[config.mk]
export PLATFORM = asap7
export DESIGN_NAME = sd_data_master_rr
export DESIGN_NICKNAME = d
export VERILOG_FILES = /design/src/rtl/sd_data_master_rr.sv
export SDC_FILE = /design/constraint.sdc
export NUM_CORES = 1
export LEC_CHECK = 0
export BUFFER_PORTS_ARGS = -buffer_cell BUFx2_ASAP7_75t_R
export CORE_MARGIN = 1
export CORE_UTILIZATION = 55
export CORNER = BC
export CTS_BUF_LIST = BUFx4_ASAP7_75t_R BUFx8_ASAP7_75t_R
export DETAILED_ROUTE_END_ITERATION = 12
export GPL_ROUTABILITY_DRIVEN = 0
export PLACE_DENSITY = 0.85
export SKIP_CTS_REPAIR_TIMING = 1
export SLEW_MARGIN = 10
export SYNTH_ARGS = -nofsm -noshare
export SYNTH_HDL_FRONTEND = slang
export SYNTH_SLANG_ARGS = --single-unit
[constraint.sdc]
# times in ps, capacitances in fF
create_clock -name clk -period 650 [get_ports clk]
set_input_delay 32.5 -clock clk [delete_from_list [all_inputs] [get_ports clk]]
set_output_delay 32.5 -clock clk [all_outputs]
set_load 1 [all_outputs]
[src/rtl/sd_data_master_rr.sv]
// SD data master: fetches a TX/RX buffer descriptor, issues the block command with retry,
// supervises the data phase under a watchdog, then sends CMD12 and posts sticky status.
module sd_data_master_rr #(
   parameter int RAM_MEM_WIDTH = 32,
   parameter int BD_WIDTH      = 5,
   parameter int BD_EMPTY      = 16,
   parameter int RETRY_MAX     = 3,
   parameter int TIMEOUT       = 4096
) (
   input  logic                     clk,
   input  logic                     rst,
   input  logic [RAM_MEM_WIDTH-1:0] dat_in_tx,
   input  logic [RAM_MEM_WIDTH-1:0] dat_in_rx,
   input  logic [BD_WIDTH-1:0]      free_tx_bd,
   input  logic [BD_WIDTH-1:0]      free_rx_bd,
   output logic                     re_s_tx,
   output logic                     re_s_rx,
   input  logic                     ack_i_s_tx,
   input  logic                     ack_i_s_rx,
   output logic                     a_cmp_tx,
   output logic                     a_cmp_rx,
   input  logic                     cmd_busy,
   output logic                     we_req,
   input  logic                     we_ack,
   input  logic                     cmd_tsf_err,
   output logic [5:0]               cmd_idx,
   output logic [RAM_MEM_WIDTH-1:0] cmd_arg,
   input  logic [4:0]               card_status,
   output logic                     start_tx_fifo,
   output logic                     start_rx_fifo,
   output logic [RAM_MEM_WIDTH-1:0] sys_adr,
   input  logic                     tx_empt,
   input  logic                     tx_full,
   input  logic                     rx_full,
   output logic                     d_write,
   output logic                     d_read,
   input  logic                     busy_n,
   input  logic                     transm_complete,
   input  logic                     crc_ok,
   input  logic [1:0]               transfer_type,
   output logic [4:0]               Dat_Int_Status,
   input  logic                     Dat_Int_Status_rst,
   output logic                     CIDAT
);

   localparam int WD_W = (TIMEOUT > 2) ? $clog2(TIMEOUT) : 1;
   localparam logic [WD_W-1:0]     WD_LAST    = WD_W'(TIMEOUT - 1);
   localparam logic [2:0]          RETRY_LIM  = 3'(RETRY_MAX);
   localparam logic [BD_WIDTH-1:0] BD_EMPTY_V = BD_WIDTH'(BD_EMPTY);

   typedef enum logic [2:0] {
      IDLE, GET_TX_BD, GET_RX_BD, SEND_CMD, RECIVE_CMD, DATA_TRANSFER, STOP, STOP_SEND
   } state_t;

   state_t state_reg, state_next;
   logic dir_tx_reg, dir_tx_next, last_tx_reg, last_tx_next;
   logic ack_cnt_reg, ack_cnt_next, err_reg, err_next, wrote_reg, wrote_next;
   logic [2:0] retry_reg, retry_next;
   logic [WD_W-1:0] wd_reg, wd_next;
   logic re_s_tx_reg, re_s_tx_next, re_s_rx_reg, re_s_rx_next;
   logic a_cmp_tx_reg, a_cmp_tx_next, a_cmp_rx_reg, a_cmp_rx_next;
   logic we_req_reg, we_req_next;
   logic [5:0] cmd_idx_reg, cmd_idx_next;
   logic [RAM_MEM_WIDTH-1:0] cmd_arg_reg, cmd_arg_next, sys_adr_reg, sys_adr_next;
   logic start_tx_reg, start_tx_next, start_rx_reg, start_rx_next;
   logic d_write_reg, d_write_next, d_read_reg, d_read_next;
   logic [4:0] status_reg, status_next, set_bits;

   logic tx_pend, rx_pend, tx_go, rx_go, bd_ack, fail;
   logic [RAM_MEM_WIDTH-1:0] bd_dat;
   logic unused_card_state;

   assign unused_card_state = ^card_status[4:1];

   // Only enabled, pending directions compete; ties go to the side not served last.
   assign tx_pend = (transfer_type == 2'b00 || transfer_type == 2'b01) && (free_tx_bd < BD_EMPTY_V);
   assign rx_pend = (transfer_type == 2'b00 || transfer_type == 2'b10) && (free_rx_bd < BD_EMPTY_V);
   assign tx_go   = tx_pend && (!rx_pend || !last_tx_reg);
   assign rx_go   = rx_pend && !tx_go;
   assign bd_ack  = dir_tx_reg ? ack_i_s_tx : ack_i_s_rx;
   assign bd_dat  = dir_tx_reg ? dat_in_tx : dat_in_rx;
   assign fail    = err_reg || cmd_tsf_err || !card_status[0];

   always_comb begin
      state_next    = state_reg;
      dir_tx_next   = dir_tx_reg;
      last_tx_next  = last_tx_reg;
      ack_cnt_next  = ack_cnt_reg;
      err_next      = err_reg;
      wrote_next    = wrote_reg;
      retry_next    = retry_reg;
      wd_next       = wd_reg;
      re_s_tx_next  = re_s_tx_reg;
      re_s_rx_next  = re_s_rx_reg;
      a_cmp_tx_next = 1'b0;
      a_cmp_rx_next = 1'b0;
      we_req_next   = we_req_reg;
      cmd_idx_next  = cmd_idx_reg;
      cmd_arg_next  = cmd_arg_reg;
      sys_adr_next  = sys_adr_reg;
      start_tx_next = start_tx_reg;
      start_rx_next = start_rx_reg;
      d_write_next  = 1'b0;
      d_read_next   = 1'b0;
      set_bits      = '0;
      case (state_reg)
         IDLE: begin
            if (tx_go || rx_go) begin
               state_next   = tx_go ? GET_TX_BD : GET_RX_BD;
               dir_tx_next  = tx_go;
               re_s_tx_next = tx_go;
               re_s_rx_next = !tx_go;
               ack_cnt_next = 1'b0;
            end
         end
         GET_TX_BD, GET_RX_BD: begin
            if (bd_ack) begin
               if (!ack_cnt_reg) begin
                  sys_adr_next = bd_dat;
                  ack_cnt_next = 1'b1;
               end else begin
                  cmd_arg_next  = bd_dat;
                  cmd_idx_next  = dir_tx_reg ? 6'd24 : 6'd17;
                  start_tx_next = dir_tx_reg;
                  start_rx_next = !dir_tx_reg;
                  re_s_tx_next  = 1'b0;
                  re_s_rx_next  = 1'b0;
                  retry_next    = 3'd1;
                  err_next      = 1'b0;
                  we_req_next   = 1'b0;
                  state_next    = SEND_CMD;
               end
            end
         end
         SEND_CMD, STOP: begin
            // An error flagged alongside we_ack still counts against this attempt.
            if (state_reg == SEND_CMD && cmd_tsf_err) err_next = 1'b1;
            if (!we_req_reg) begin
               if (!cmd_busy) we_req_next = 1'b1;
            end else if (we_ack) begin
               we_req_next = 1'b0;
               state_next  = (state_reg == SEND_CMD) ? RECIVE_CMD : STOP_SEND;
            end
         end
         RECIVE_CMD: begin
            if (cmd_tsf_err) err_next = 1'b1;
            if (!cmd_busy) begin
               if (!fail) begin
                  state_next  = DATA_TRANSFER;
                  wd_next     = '0;
                  wrote_next  = 1'b0;
                  d_read_next = !dir_tx_reg;
               end else if (retry_reg < RETRY_LIM) begin
                  retry_next = retry_reg + 3'd1;
                  err_next   = 1'b0;
                  state_next = SEND_CMD;
               end else begin
                  set_bits[3]  = 1'b1;
                  cmd_idx_next = 6'd12;
                  cmd_arg_next = '0;
                  state_next   = STOP;
               end
            end
         end
         DATA_TRANSFER: begin
            wd_next = wd_reg + 1'b1;
            if (dir_tx_reg && !wrote_reg && tx_full) begin
               d_write_next = 1'b1;
               wrote_next   = 1'b1;
            end
            if (transm_complete) begin
               set_bits[0]  = 1'b1;
               set_bits[1]  = !crc_ok;
               cmd_idx_next = 6'd12;
               cmd_arg_next = '0;
               state_next   = STOP;
            end else begin
               if ((dir_tx_reg && wrote_reg && tx_empt) || (!dir_tx_reg && rx_full))
                  set_bits[2] = 1'b1;
               if (wd_reg == WD_LAST) begin
                  set_bits[4]  = 1'b1;
                  cmd_idx_next = 6'd12;
                  cmd_arg_next = '0;
                  state_next   = STOP;
               end
            end
         end
         STOP_SEND: begin
            if (!cmd_busy && busy_n) begin
               a_cmp_tx_next = dir_tx_reg;
               a_cmp_rx_next = !dir_tx_reg;
               last_tx_next  = dir_tx_reg;
               start_tx_next = 1'b0;
               start_rx_next = 1'b0;
               state_next    = IDLE;
            end
         end
         default: state_next = IDLE;
      endcase
      status_next = (Dat_Int_Status_rst ? 5'b00000 : status_reg) | set_bits;
   end

   always_ff @(posedge clk) begin
      if (rst) begin
         state_reg    <= IDLE;
         dir_tx_reg   <= 1'b0;
         last_tx_reg  <= 1'b0;
         ack_cnt_reg  <= 1'b0;
         err_reg      <= 1'b0;
         wrote_reg    <= 1'b0;
         retry_reg    <= '0;
         wd_reg       <= '0;
         re_s_tx_reg  <= 1'b0;
         re_s_rx_reg  <= 1'b0;
         a_cmp_tx_reg <= 1'b0;
         a_cmp_rx_reg <= 1'b0;
         we_req_reg   <= 1'b0;
         cmd_idx_reg  <= '0;
         cmd_arg_reg  <= '0;
         sys_adr_reg  <= '0;
         start_tx_reg <= 1'b0;
         start_rx_reg <= 1'b0;
         d_write_reg  <= 1'b0;
         d_read_reg   <= 1'b0;
         status_reg   <= '0;
      end else begin
         state_reg    <= state_next;
         dir_tx_reg   <= dir_tx_next;
         last_tx_reg  <= last_tx_next;
         ack_cnt_reg  <= ack_cnt_next;
         err_reg      <= err_next;
         wrote_reg    <= wrote_next;
         retry_reg    <= retry_next;
         wd_reg       <= wd_next;
         re_s_tx_reg  <= re_s_tx_next;
         re_s_rx_reg  <= re_s_rx_next;
         a_cmp_tx_reg <= a_cmp_tx_next;
         a_cmp_rx_reg <= a_cmp_rx_next;
         we_req_reg   <= we_req_next;
         cmd_idx_reg  <= cmd_idx_next;
         cmd_arg_reg  <= cmd_arg_next;
         sys_adr_reg  <= sys_adr_next;
         start_tx_reg <= start_tx_next;
         start_rx_reg <= start_rx_next;
         d_write_reg  <= d_write_next;
         d_read_reg   <= d_read_next;
         status_reg   <= status_next;
      end
   end

   assign re_s_tx        = re_s_tx_reg;
   assign re_s_rx        = re_s_rx_reg;
   assign a_cmp_tx       = a_cmp_tx_reg;
   assign a_cmp_rx       = a_cmp_rx_reg;
   assign we_req         = we_req_reg;
   assign cmd_idx        = cmd_idx_reg;
   assign cmd_arg        = cmd_arg_reg;
   assign sys_adr        = sys_adr_reg;
   assign start_tx_fifo  = start_tx_reg;
   assign start_rx_fifo  = start_rx_reg;
   assign d_write        = d_write_reg;
   assign d_read         = d_read_reg;
   assign Dat_Int_Status = status_reg;
   assign CIDAT          = (state_reg != IDLE);

endmodule

; ---- Word-level counts from Yosys, hierarchy flattened
; Index checks and enable logic that the tools add are counted.
[word_totals]
regBits = 107
input_bits = 95
out_inout_bits = 85
elab_cells = 195
[op_classes]
addsub = 2
order_cmp = 3
eq_ne = 24
n_mux = 85
bitwise_logic = 6
reduce_logical = 54
[ops]
columns = operator, n
row1 = 2-to-1 mux 32 bit, 8
row2 = case mux 32 bit (3 select lines), 1
row3 = 2-to-1 mux 3 bit, 17
row4 = 2-to-1 mux 6 bit, 7
row5 = 2-to-1 mux 1 bit, 33
row6 = "!= test 2 bit, second input constant", 13
row7 = 2-to-1 mux 12 bit, 2
row8 = case mux 12 bit (2 select lines), 1
row9 = case mux 3 bit (6 select lines), 1
row10 = case mux 6 bit (3 select lines), 1
row11 = AND reduction 4 bit, 4
row12 = case mux 1 bit (2 select lines), 7
row13 = "adder 12 x 1 -> 12 bit, second input constant", 1
row14 = "== test 12 bit, second input constant", 1
row15 = "== test 3 bit, second input constant", 4
row16 = AND reduction 3 bit, 4
row17 = logical AND 1 bit, 11
row18 = "less-than comparator 5 bit, second input constant", 2
row19 = nonzero test 2 bit, 5
row20 = nonzero test 3 bit, 3
row21 = logical NOT 1 bit, 8
row22 = AND reduction 8 bit, 1
row23 = logical OR 1 bit, 7
row24 = AND reduction 7 bit, 1
row25 = other kinds (21), 31

; ---- Logic depth before layout (Yosys ltp)
; Gate-level depths: netlist of the first run.
[logic_depth]
word_depth = 11
ltp_mapped = 9
depth_no_buf = 6

; ---- Least setup slack after synthesis of the first run
; OpenSTA, ideal clock, no wires.
[synth_timing]
path_type = reg-to-reg
from = reg wd_reg[1]
to = reg cmd_idx_reg[3] (netlist: cmd_idx[3])
setup_time_ps = 10.1
arrival_ps = 248.5
required_time_ps = 639.9
setup_slack_ps = 391.4
stages_incl_launch_ff = 8
n_path_buf = 1
synth_period_minus_slack_ps = 258.6
cell_sequence = DFFHQNx1 -> OR4x2 -> OR5x2 -> OA21x2 -> OR4x1 -> BUFx6f -> OR3x2 -> OA211x2
[synth_between]
elab_chain_cells = 3
[synth_lines]
columns = element, line_no
row1 = "start, declared", 59  ; logic [WD_W-1:0] wd_reg, wd_next;
row2 = "start signal, assigned", 234  ; wd_reg <= wd_next;
row3 = == test 12 bit, 180  ; if (wd_reg == WD_LAST) begin
row4 = != test 3 bit (no line), --
row5 = AND reduction 7 bit (no line), --
row6 = "end signal, assigned", 240  ; cmd_idx_reg <= cmd_idx_next;
row7 = "end, declared", 63  ; logic [5:0] cmd_idx_reg, cmd_idx_next;
; No other way between the ends.
; A chain may end at the register's enable or synchronous reset.

; ---- Worst setup path after layout of the first run
[layout_timing]
from = reg dir_tx_reg
to = reg cmd_idx_reg[3] (netlist: cmd_idx[3])
[layout_between]
elab_chain_cells = 4
elab_cells_between_ends = 7
classes_between = 1 x eq/ne / 5 x mux / 1 x reduce/logical
[layout_lines]
columns = element, line_no
row1 = "start, declared", 56  ; logic dir_tx_reg, dir_tx_next, last_tx_reg, last_tx_next;
row2 = "start signal, assigned", 228  ; dir_tx_reg <= dir_tx_next;
row3 = 2-to-1 mux 4 bit, 123  ; cmd_idx_next = dir_tx_reg ? 6'd24 : 6'd17;
row4 = 2-to-1 mux 6 bit, 118  ; if (!ack_cnt_reg) begin
row5 = 2-to-1 mux 6 bit, 117  ; if (bd_ack) begin
row6 = case mux 6 bit (3 select lines), 106  ; case (state_reg)
; Parallel ways exist; a longest one is shown, timed or not. The select of a mux whose other input is x is not followed.

==> impl_results.md, run 1 <==
- Area of the core region: ~140 sq um
- Global-route wire length before repair: 2760 um
- CP max stage cell: DFFHQNx1_ASAP7_75t_R
- Min-delay src: cmd_busy
- Sum of net half-perimeters after detailed placement: 1220 um
- Clock edge transition at the registers on the reported setup and hold paths: between 20 and 25 ps
- DRC violation count after routing: 0
- 1st-iter DRT viols: approximately 150
- Number of distinct library cell variants in the gate-level netlist after synthesis: 35
- Final-stage net count: 886
- WHS Endpoint: d_read
- # rows: 43
- Sequential share of the synthesized area: 39.6%
- Area Overhead vs Synth: 17.0%
- Maxcap violations: 0
- CTS tree: built
- Number of buffers added by the clock tree synthesis step: 9
- Antenna diode instance count: 0
- Source of the worst register-to-register timing path: dir_tx_reg
- Count of warnings emitted by yosys: 1
- Clock insertion delay at the later pin of the skew report: between 50 and 60 ps
- Routed wire per std cell: just under 2 um
- Slew @ Worst Pin: about 250 ps
- Primary flip-flop cell chosen by synthesis mapping: DFFHQNx1_ASAP7_75t_R
- Maximum cell stage delay along the critical path: roughly 110 ps
- Power per Cell Area: ~11000 nW/um^2
- Data required time at the worst endpoint: about 700 ps
- Mapped cell area: a little under 80 sq um
- Slew Limit Fails: 0
- Final Total Pwr: between 0.9 and 1 mW
- Worst Path Max Fanout: 39
- Vias per cell: 6.94
- CP Data Arrival Time: 465 ps
- Maximum number of pins on one net before global-route repair: between 60 and 70
- Type of the most critical hold path: in2reg
- Post-layout min period: a little over 400 ps
- Final Hold Fails: 0
- Maximum root-to-sink buffer count: 2
- Total congestion overflow: 0
- Slack of the worst reg-to-reg path: between 200 and 250 ps
- Sum of routed wire length over all layers: 1740 um
- Maximum resistive drop on vdd: roughly 0.0035 V
- I/O pins: 180
- Total negative slack for setup checks: 0 ps
- Top cells by area, synth: DFFHQNx1_ASAP7_75t_R, AO21x1_ASAP7_75t_R, OA211x2_ASAP7_75t_R
- Mean post-synth cell area: about 0.12 sq um
- M4 layer wire length in the routed design: ~200 um
- Final Cycle Share: between 60% and 70%
- Leakage: about 56 nW
- Number of vias after detailed routing: around 6100
- Port-buffer cells: between 150 and 200
- Fmax: ~2400 MHz
- Most instantiated library cell after synthesis: INVx1_ASAP7_75t_R
- Clock Tree Root: BUFx4_ASAP7_75t_R
- Initial Util: between 50% and 60%
- Number of optimization iterations in the first detailed-route pass: 2
- DIE AREA: between 150 and 200 sq um
- M3 WL post-DR: about 810 um
- H-Tree Depth: 3
- Fraction of registers with async set or reset after synthesis: 0%
- Clock sink count: roughly 110
- Remaining number of nets flagged by the antenna check after routing: 0
- Final design utilization: 65.8%
- Setup-violating endpoint count in the final report: 0
- Fraction of final layout cells with drive strength greater than 1: between 30% and 40%
- Start-to-end type of the worst setup path: reg2reg
- Commonest cells post-synth: INVx1_ASAP7_75t_R, DFFHQNx1_ASAP7_75t_R, AO21x1_ASAP7_75t_R, NAND2x1_ASAP7_75t_R, AND2x2_ASAP7_75t_R
- Routed length on M2: between 600 and 700 um
- Maximum clock skew at final layout: around 3.6 ps
- Post-synthesis register bit count: 105
- Area fraction of the dominant cell type after synthesis: slightly below 40%
- WHS Path Cells: 3
- Placed cell count: 864
- Combined global-route utilization of all metal layers: about 11%
- Number of cell instances on the worst register-to-register path: 7
- Synthesized instance count: approximately 660
- Via count of the first global-routing pass: 5889
- Critical Path End Type: flip-flop
- Post-route cell area: about 90 sq um
- Die height: between 10 and 15 um
- Series of cell instances along the critical path: INVx1, BUFx3, AOI21x1, OA21x2, OR4x1, OR3x2, OA211x2
- Worst flop-to-flop path endpoint: cmd_idx[3]
- X dimension of the die: ~14 um
- Result of the run: complete, no violations
- Non-filler cells in the finished layout: approximately 900
- Cell Area, Placed: between 80 and 90 sq um
- Setup repair after global routing missed its margin: no
- Nature of the critical path startpoint: flip-flop
- Synth area leader: DFFHQNx1_ASAP7_75t_R
- Relative max-transition margin: 22.8%
layout make-up:
cell class / instances / area, sq um
fillers: 747 / 46.9
repair buffers: 169 / 12.3
multi-input cells: 397 / 38.6
well taps: 86 / 2.51
clock inverters: 4 / 0.335
inverters: 107 / 4.68
tie cells: 2 / 0.0875
clock buffers: 11 / 1.27
flip-flops and latches: 105 / 30.6
metal layers:
layer | track usage, % | up-vias | part of all wire [%]
M7 | 0 | - | 0
M6 | 0 | 0 | 0
M5 | 3.98 | 0 | 4.9
M4 | 3.47 | 100 | 12
M3 | 22.1 | 451 | 47
M2 | 24.0 | 3135 | 37
M1 | - | 2424 | -
how the worst max path moves through the flow:
stage                          start          to  depth (start not counted)
after floorplan            wd_reg[1]  cmd_idx[3]                          7
after global placement    dir_tx_reg  cmd_idx[3]                          7
after detailed placement  dir_tx_reg  cmd_idx[3]                          7
after CTS                 dir_tx_reg  cmd_idx[3]                          7
after global routing      dir_tx_reg  cmd_idx[3]                          7
final                     dir_tx_reg  cmd_idx[3]                          7
placed cells by master (no fill, tap or decap), types with 11 or more instances in the layout:
master,synthesis,layout
OA211x2_ASAP7_75t_R,43,43
AOI21x1_ASAP7_75t_R,11,11
INVx1_ASAP7_75t_R,107,107
BUFx2_ASAP7_75t_R,44,167
OR3x1_ASAP7_75t_R,17,17
NOR2x1_ASAP7_75t_R,43,43
OAI21x1_ASAP7_75t_R,11,11
AND3x1_ASAP7_75t_R,43,43
AND2x2_ASAP7_75t_R,45,45
DFFHQNx1_ASAP7_75t_R,105,105
OA21x2_ASAP7_75t_R,18,18
NAND2x1_ASAP7_75t_R,50,50
AO21x1_ASAP7_75t_R,74,74
cell families after synthesis:
group           Yosys count  synth area share (%)
buf+inv                 152                  10.4
compound gates          172                  23.5
simple gates            223                  26.0
other cells               1                0.0566
xor+xnor                  2                 0.415
flops                   105                  39.6
stage by stage:
stage,worst slack [ps],hold slack (ps)
3_5_place_dp,230,36.2
6_report,236,2.23
2_1_floorplan,391,33.2
3_3_place_gp,239,36.1
5_1_grt,220,0.578
4_1_cts,236,-7.99
worst max-delay path: cells and delay by family (launching register included):
family | cells | cell delay, ps
buffers and inverters | 2 | 64
and+or+nand+nor | 2 | 143
DFF | 1 | 111
AOI/OAI and AO/OA | 3 | 88
power breakdown:
group	switching, mW	total [mW]	internal (mW)
Sequential	0.0578	0.418	0.360
Combinational	0.208	0.429	0.221
Clock	0.0816	0.132	0.0509
Total	0.348	0.979	0.631
Power figures use the tool's default switching activity.
==> run 2: changes to the inputs <==
ABC_AREA = 1   (was default)
CORE_UTILIZATION = 50   (was 55)
PLACE_DENSITY = 0.8   (was 0.85)
clock period = 380 ps   (was 650 ps; I/O delays follow)
==> run 2 against run 1 <==
  * Synthesized area grew 15%
  * Worst hold slack gained 1.1 ps
  * Non-clock buffer count grew 49
  * Fmax grew 42%
  * First-iteration DRC count shrank 9.5%
  * Design area grew 17%
  * Core utilization shrank 5.5 points
==> impl_results.md, run 2 <==
- Setup repair after global routing missed its margin: no
- Final design utilization: 60.3%
- Clock insertion delay at the later pin of the skew report: around 51 ps
- Final-stage net count: 1015
- Slew @ Worst Pin: roughly 160 ps
- Total congestion overflow: 0
- Sum of net half-perimeters after detailed placement: ~1300 um
- Worst Path Max Fanout: 15
- Worst flop-to-flop path endpoint: cmd_arg[5]
- Post-layout min period: 291 ps
- Layout fillers: between 900 and 1000
- DRC violation count after routing: 0
- Relative max-transition margin: between 50% and 60%
- Antenna diode instance count: 0
- Number of vias after detailed routing: 6594
- Source of the worst register-to-register timing path: state_reg[2]
- Commonest cells post-synth: INVx1_ASAP7_75t_R, AOI21x1_ASAP7_75t_R, DFFHQNx1_ASAP7_75t_R, NOR2x1_ASAP7_75t_R, AO21x1_ASAP7_75t_R
- Maximum number of pins on one net before global-route repair: between 70 and 80
- Critical Path End Type: flip-flop
- Fmax: 3440 MHz
- Final worst-path setup slack: 89.3 ps
- Area Overhead vs Synth: 18.9%
- Area fraction of the dominant cell type after synthesis: roughly 34%
- Count of warnings emitted by yosys: 1
- Start-to-end type of the worst setup path: reg2reg
- Number of cell instances on the worst register-to-register path: 9
- Maxcap violations: 0
- DIE AREA: about 240 sq um
- Power per Cell Area: 18500 nW/um^2
- # rows: around 50
- Type of the most critical hold path: in2reg
- Min-delay src: cmd_busy
- Number of buffers added by the clock tree synthesis step: 9
- Area of the core region: roughly 180 sq um
- Mean post-synth cell area: ~0.12 sq um
- Slack of the worst reg-to-reg path: roughly 89 ps
- H-Tree Depth: 3
- Maximum clock skew at final layout: roughly 4.3 ps
- Hold slack: between 3 and 4 ps
- Via count of the first global-routing pass: ~6300
- Global-route wire length before repair: 2890 um
- Most instantiated library cell after synthesis: INVx1_ASAP7_75t_R
- Most common cell after layout, fill and taps aside: BUFx2_ASAP7_75t_R
- Vias per cell: between 6 and 7
- Synthesized instance count: roughly 740
- Primary flip-flop cell chosen by synthesis mapping: DFFHQNx1_ASAP7_75t_R
- Remaining number of nets flagged by the antenna check after routing: 0
- Sum of routed wire length over all layers: roughly 1900 um
- Number of distinct library cell variants in the gate-level netlist after synthesis: 30
- I/O pins: 180
- Slew Limit Fails: 0
- Clock edge transition at the registers on the reported setup and hold paths: 24 ps
- Top cells by area, synth: DFFHQNx1_ASAP7_75t_R, AOI21x1_ASAP7_75t_R, NAND3x1_ASAP7_75t_R
- WHS Endpoint: we_req
- Result of the run: complete, no violations
- CTS tree: built
- Most used cells in the layout excluding fill and tap cells: BUFx2_ASAP7_75t_R, INVx1_ASAP7_75t_R, AOI21x1_ASAP7_75t_R, DFFHQNx1_ASAP7_75t_R, NOR2x1_ASAP7_75t_R
- Port-buffer cells: 165
- Final Cycle Share: between 70 and 80%
- Pre-CTS setup slack: just over 90 ps
- X dimension of the die: 15.4 um
- Synth area leader: DFFHQNx1_ASAP7_75t_R
- 1st-iter DRT viols: 134
- Setup-violating endpoint count in the final report: 0
- Sequential share of the synthesized area: around a third
- Die height: 15.4 um
- Number of optimization iterations in the first detailed-route pass: 4
- Clock Tree Root: BUFx4_ASAP7_75t_R
- Routed wire per std cell: 1.82 um
- Clock sink count: approximately 110
- Leakage: about 64 nW
- Post-synthesis register bit count: between 100 and 150
- Mapped cell area: 89.2 sq um
- Fraction of registers with async set or reset after synthesis: 0%
- Data required time at the worst endpoint: ~420 ps
- Final Hold Fails: 0
- Initial Util: between 50% and 60%
- CP Data Arrival Time: around 340 ps
- Combined global-route utilization of all metal layers: under 10%
- Fraction of final layout cells with drive strength greater than 1: about a third
- Total negative slack for setup checks: 0 ps
- Nature of the critical path startpoint: flip-flop
- Maximum root-to-sink buffer count: 2
- Maximum resistive drop on vdd: between 0.006 and 0.007 V
- WHS Path Cells: 4
[run 2: cell types whose count changed in the layout (fill, tap and decap cells not counted), moves of 6 or more]
cell / delta
AO21x1_ASAP7_75t_R: -23
NAND2x1_ASAP7_75t_R: -20
AND3x1_ASAP7_75t_R: -34
AOI21x1_ASAP7_75t_R: +106
BUFx3_ASAP7_75t_R: +6
NOR2x1_ASAP7_75t_R: +24
OA21x2_ASAP7_75t_R: -9
OAI21x1_ASAP7_75t_R: +39
OA211x2_ASAP7_75t_R: -42
NAND3x1_ASAP7_75t_R: +37
BUFx2_ASAP7_75t_R: +39
OR3x1_ASAP7_75t_R: -17
INVx1_ASAP7_75t_R: +20
[run 2: cell families after synthesis]
kind of cell	Yosys count	synth area share [%]
AND/OR/NAND/NOR	216	25.3
buffers and inverters	177	10.9
XOR/XNOR	1	0.180
other	1	0.0490
flip-flops	105	34.3
AO/OA/AOI/OAI	236	29.2
[run 2: metrics by stage]
step	cells	instance area [sq um]	power, mW
3_3_place_gp	966	101	1.74
6_report	1022	106	1.96
2_1_floorplan	737	89.2	1.56
5_1_grt	1022	106	2.03
4_1_cts	981	103	1.96
3_5_place_dp	966	101	1.75
[run 2: area by class of cell]
class	instances	area [sq um]	share of cell area [%]
Multi-Input combinational cell	453	48.8	46.0
Timing Repair Buffer	218	16.3	15.4
Tap cell	98	2.86	2.70
Clock inverter	4	0.350	0.330
Tie cell	2	0.0875	0.0825
Clock buffer	11	1.20	1.13
Inverter	131	5.80	5.47
Sequential cell	105	30.6	28.9
[run 2: per-layer routing]
| metal | vias up | wire, um | track usage [%] |
|---|---|---|---|
| M3 | 373 | 899 | 19.8 |
| M6 | 0 | 0 | 0 |
| M5 | 0 | 110 | 3.58 |
| M4 | 116 | 188 | 2.88 |
| M2 | 3401 | 662 | 20.5 |
| M1 | 2704 | - | - |
| M7 | - | 0 | 0 |
[run 2: how the worst max path moves through the flow]
stage / start / endpoint / cells after the start
after detailed placement: state_reg[2] / cmd_arg[13] / 9
final: state_reg[2] / cmd_arg[5] / 9
after global placement: state_reg[2] / cmd_arg[31] / 9
after CTS: state_reg[2] / cmd_arg[13] / 9
after floorplan: state_reg[2] / cmd_arg[5] / 11
after global routing: state_reg[2] / cmd_arg[2] / 9
[run 2: critical path: stages, from the launching register on]
cell                  delay (ps)
DFFHQNx1_ASAP7_75t_R          62
INVx3_ASAP7_75t_R             20
NAND2x1_ASAP7_75t_R           12
NOR2x1_ASAP7_75t_R            23
NAND2x1_ASAP7_75t_R           19
INVx1_ASAP7_75t_R             15
OAI21x1_ASAP7_75t_R           55
BUFx3_ASAP7_75t_R             46
NAND3x1_ASAP7_75t_R           16
AOI21x1_ASAP7_75t_R            9
[run 2: power by group]
group	switching [mW]	internal, mW	total (mW)
Combinational	0.607	0.401	1.01
Clock	0.142	0.0820	0.224
Sequential	0.0832	0.641	0.725
Total	0.832	1.12	1.96
==> run 3: changes to the inputs <==
clock period = 260 ps   (was 380 ps; I/O delays follow)
==> run 3 against run 2 <==
  * Total power grew 48%
  * Via count grew 3.0%
  * Wire length grew 0.54%
  * Worst hold slack lost 3.0 ps
  * Die area is the same
  * First-iteration DRC count grew 4.5%
  * Design area grew 2.8%
  * Global-route usage shrank 0.18 points
  * Combinational power grew 50%
  * Clock-buffer cell count grew 1
  * Critical path type unchanged
==> impl_results.md, run 3 (synthesis results as in run 2) <==
- DIE AREA: about 240 sq um
- Initial Util: between 50% and 60%
- M3 WL post-DR: 904 um
- Final design utilization: just over 60%
- Type of the most critical hold path: in2reg
- Clock edge transition at the registers on the reported setup and hold paths: between 20 and 25 ps
- DRC violation count after routing: 0
- Top Layer Used: M5
- Fraction of final layout cells with drive strength greater than 1: between 30 and 40%
- Clock Tree Root: BUFx4_ASAP7_75t_R
- X dimension of the die: about 15 um
- # rows: 49
- Maximum clock skew at final layout: just under 4 ps
- Global-route wire length before repair: between 2000 and 3000 um
- Min-delay src: rst
- Relative max-transition margin: 17.6%
- Nature of the critical path startpoint: flip-flop
- Final-stage net count: 1053
- Post-layout min period: between 200 and 250 ps
- Hold slack: 0.285 ps
- Number of optimization iterations in the first detailed-route pass: 4
- CTS tree: built
- Total negative slack for setup checks: 0 ps
- Antenna diode instance count: 0
- Final Hold Fails: 0
- Slew Limit Fails: 0
- Leakage: between 60 and 70 nW
- Maximum resistive drop on vdd: roughly 0.01 V
- Combined global-route utilization of all metal layers: approximately a tenth
- Sum of routed wire length over all layers: about 1900 um
- Start-to-end type of the worst setup path: reg2reg
- Setup repair after global routing missed its margin: no
- Remaining number of nets flagged by the antenna check after routing: 0
- M4 layer wire length in the routed design: between 150 and 200 um
- Sum of net half-perimeters after detailed placement: 1340 um
- Most used cells in the layout excluding fill and tap cells: BUFx2_ASAP7_75t_R, INVx1_ASAP7_75t_R, AOI21x1_ASAP7_75t_R, DFFHQNx1_ASAP7_75t_R, NOR2x1_ASAP7_75t_R
- Vias per cell: between 6 and 7
- Worst Path Max Fanout: 34
- Layout fillers: between 900 and 1000
- Critical Path End Type: flip-flop
- Routed length on M2: around 660 um
- Most common cell after layout, fill and taps aside: BUFx2_ASAP7_75t_R
- Routed wire per std cell: approximately 1.8 um
- Setup-violating endpoint count in the final report: 0
- Total congestion overflow: 0
- H-Tree Depth: 3
- Clock insertion delay at the later pin of the skew report: just under 50 ps
- Number of vias after detailed routing: between 6000 and 7000
- I/O pins: 180
- Die height: roughly 15 um
- Via count of the first global-routing pass: about 6200
- Area of the core region: roughly 180 sq um
- Source of the worst register-to-register timing path: state_reg[2]
- Maxcap violations: 0
- Data required time at the worst endpoint: approximately 300 ps
- Power per Cell Area: around 27000 nW/um^2
- Port-buffer cells: between 150 and 200
- Slew @ Worst Pin: about 260 ps
- Maximum root-to-sink buffer count: 2
- Clock sink count: around 110
- Maximum number of pins on one net before global-route repair: 76
- CP Data Arrival Time: between 200 and 300 ps
- Area Overhead vs Synth: 22.3%
- 1st-iter DRT viols: between 100 and 150
- Fmax: between 4000 and 5000 MHz
- Result of the run: complete, no violations
- Final Cycle Share: around 96%
- Worst setup path startpoint: state_reg[2]
- Number of buffers added by the clock tree synthesis step: 9
## run 3: area by class of cell
cell class / instances / area, sq um / share of cell area [%]
multi-input cells: 453 / 48.8 / 44.8
well taps: 98 / 2.86 / 2.62
clock buffers: 12 / 1.37 / 1.26
inverters: 131 / 5.80 / 5.32
flip-flops and latches: 105 / 30.7 / 28.1
repair buffers: 256 / 19.3 / 17.7
clock inverters: 3 / 0.190 / 0.174
tie cells: 2 / 0.0875 / 0.0802
## run 3: stage by stage
| step | cells | setup slack [ps] | area [sq um] | power, mW |
|---|---|---|---|---|
| final | 1060 | 10.0 | 109 | 2.91 |
| after floorplan | 737 | 49.1 | 89.2 | 2.27 |
| after detailed placement | 971 | 7.58 | 102 | 2.56 |
| after CTS | 986 | 4.45 | 104 | 2.86 |
| after global placement | 971 | 8.83 | 102 | 2.55 |
| after global routing | 1060 | 7.53 | 109 | 3.01 |
## run 3: final timing paths
| kind | endpoint | slack, ps | cells past startpoint |
|---|---|---|---|
| setup reg to reg | cmd_arg[22] | 10 | 10 |
| setup / recovery | cmd_arg[22] | 10 | 10 |
| hold / removal | state_reg[2] | 0.3 | 3 |
| hold reg to reg | retry_reg[1] | 36 | 1 |
## run 3: layer usage
layer,vias to the layer above,global-route usage (%)
M1,2780,-
M2,3487,20.4
M3,404,18.7
M4,124,3.07
M5,0,3.90
M6,0,0
M7,-,0
## run 3: report_power, final
group          internal (mW)  total, mW  switching (mW)
Sequential             0.939       1.06           0.116
Clock                  0.131      0.328           0.197
Combinational          0.619       1.52           0.902
Total                   1.69       2.91            1.22
## run 3: worst max-delay path, cell delays in order, from the launching register on
cell and delay, ps:
DFFHQNx2_ASAP7_75t_R 58, INVx3_ASAP7_75t_R 15, NAND2x2_ASAP7_75t_R 18, NOR2x2_ASAP7_75t_R 22, NAND2x2_ASAP7_75t_R 22, AND2x4_ASAP7_75t_R 20, INVx2_ASAP7_75t_R 6, NAND2x2_ASAP7_75t_R 9
BUFx6f_ASAP7_75t_R 24, OAI21x1_ASAP7_75t_R 14, AOI21x1_ASAP7_75t_R 10
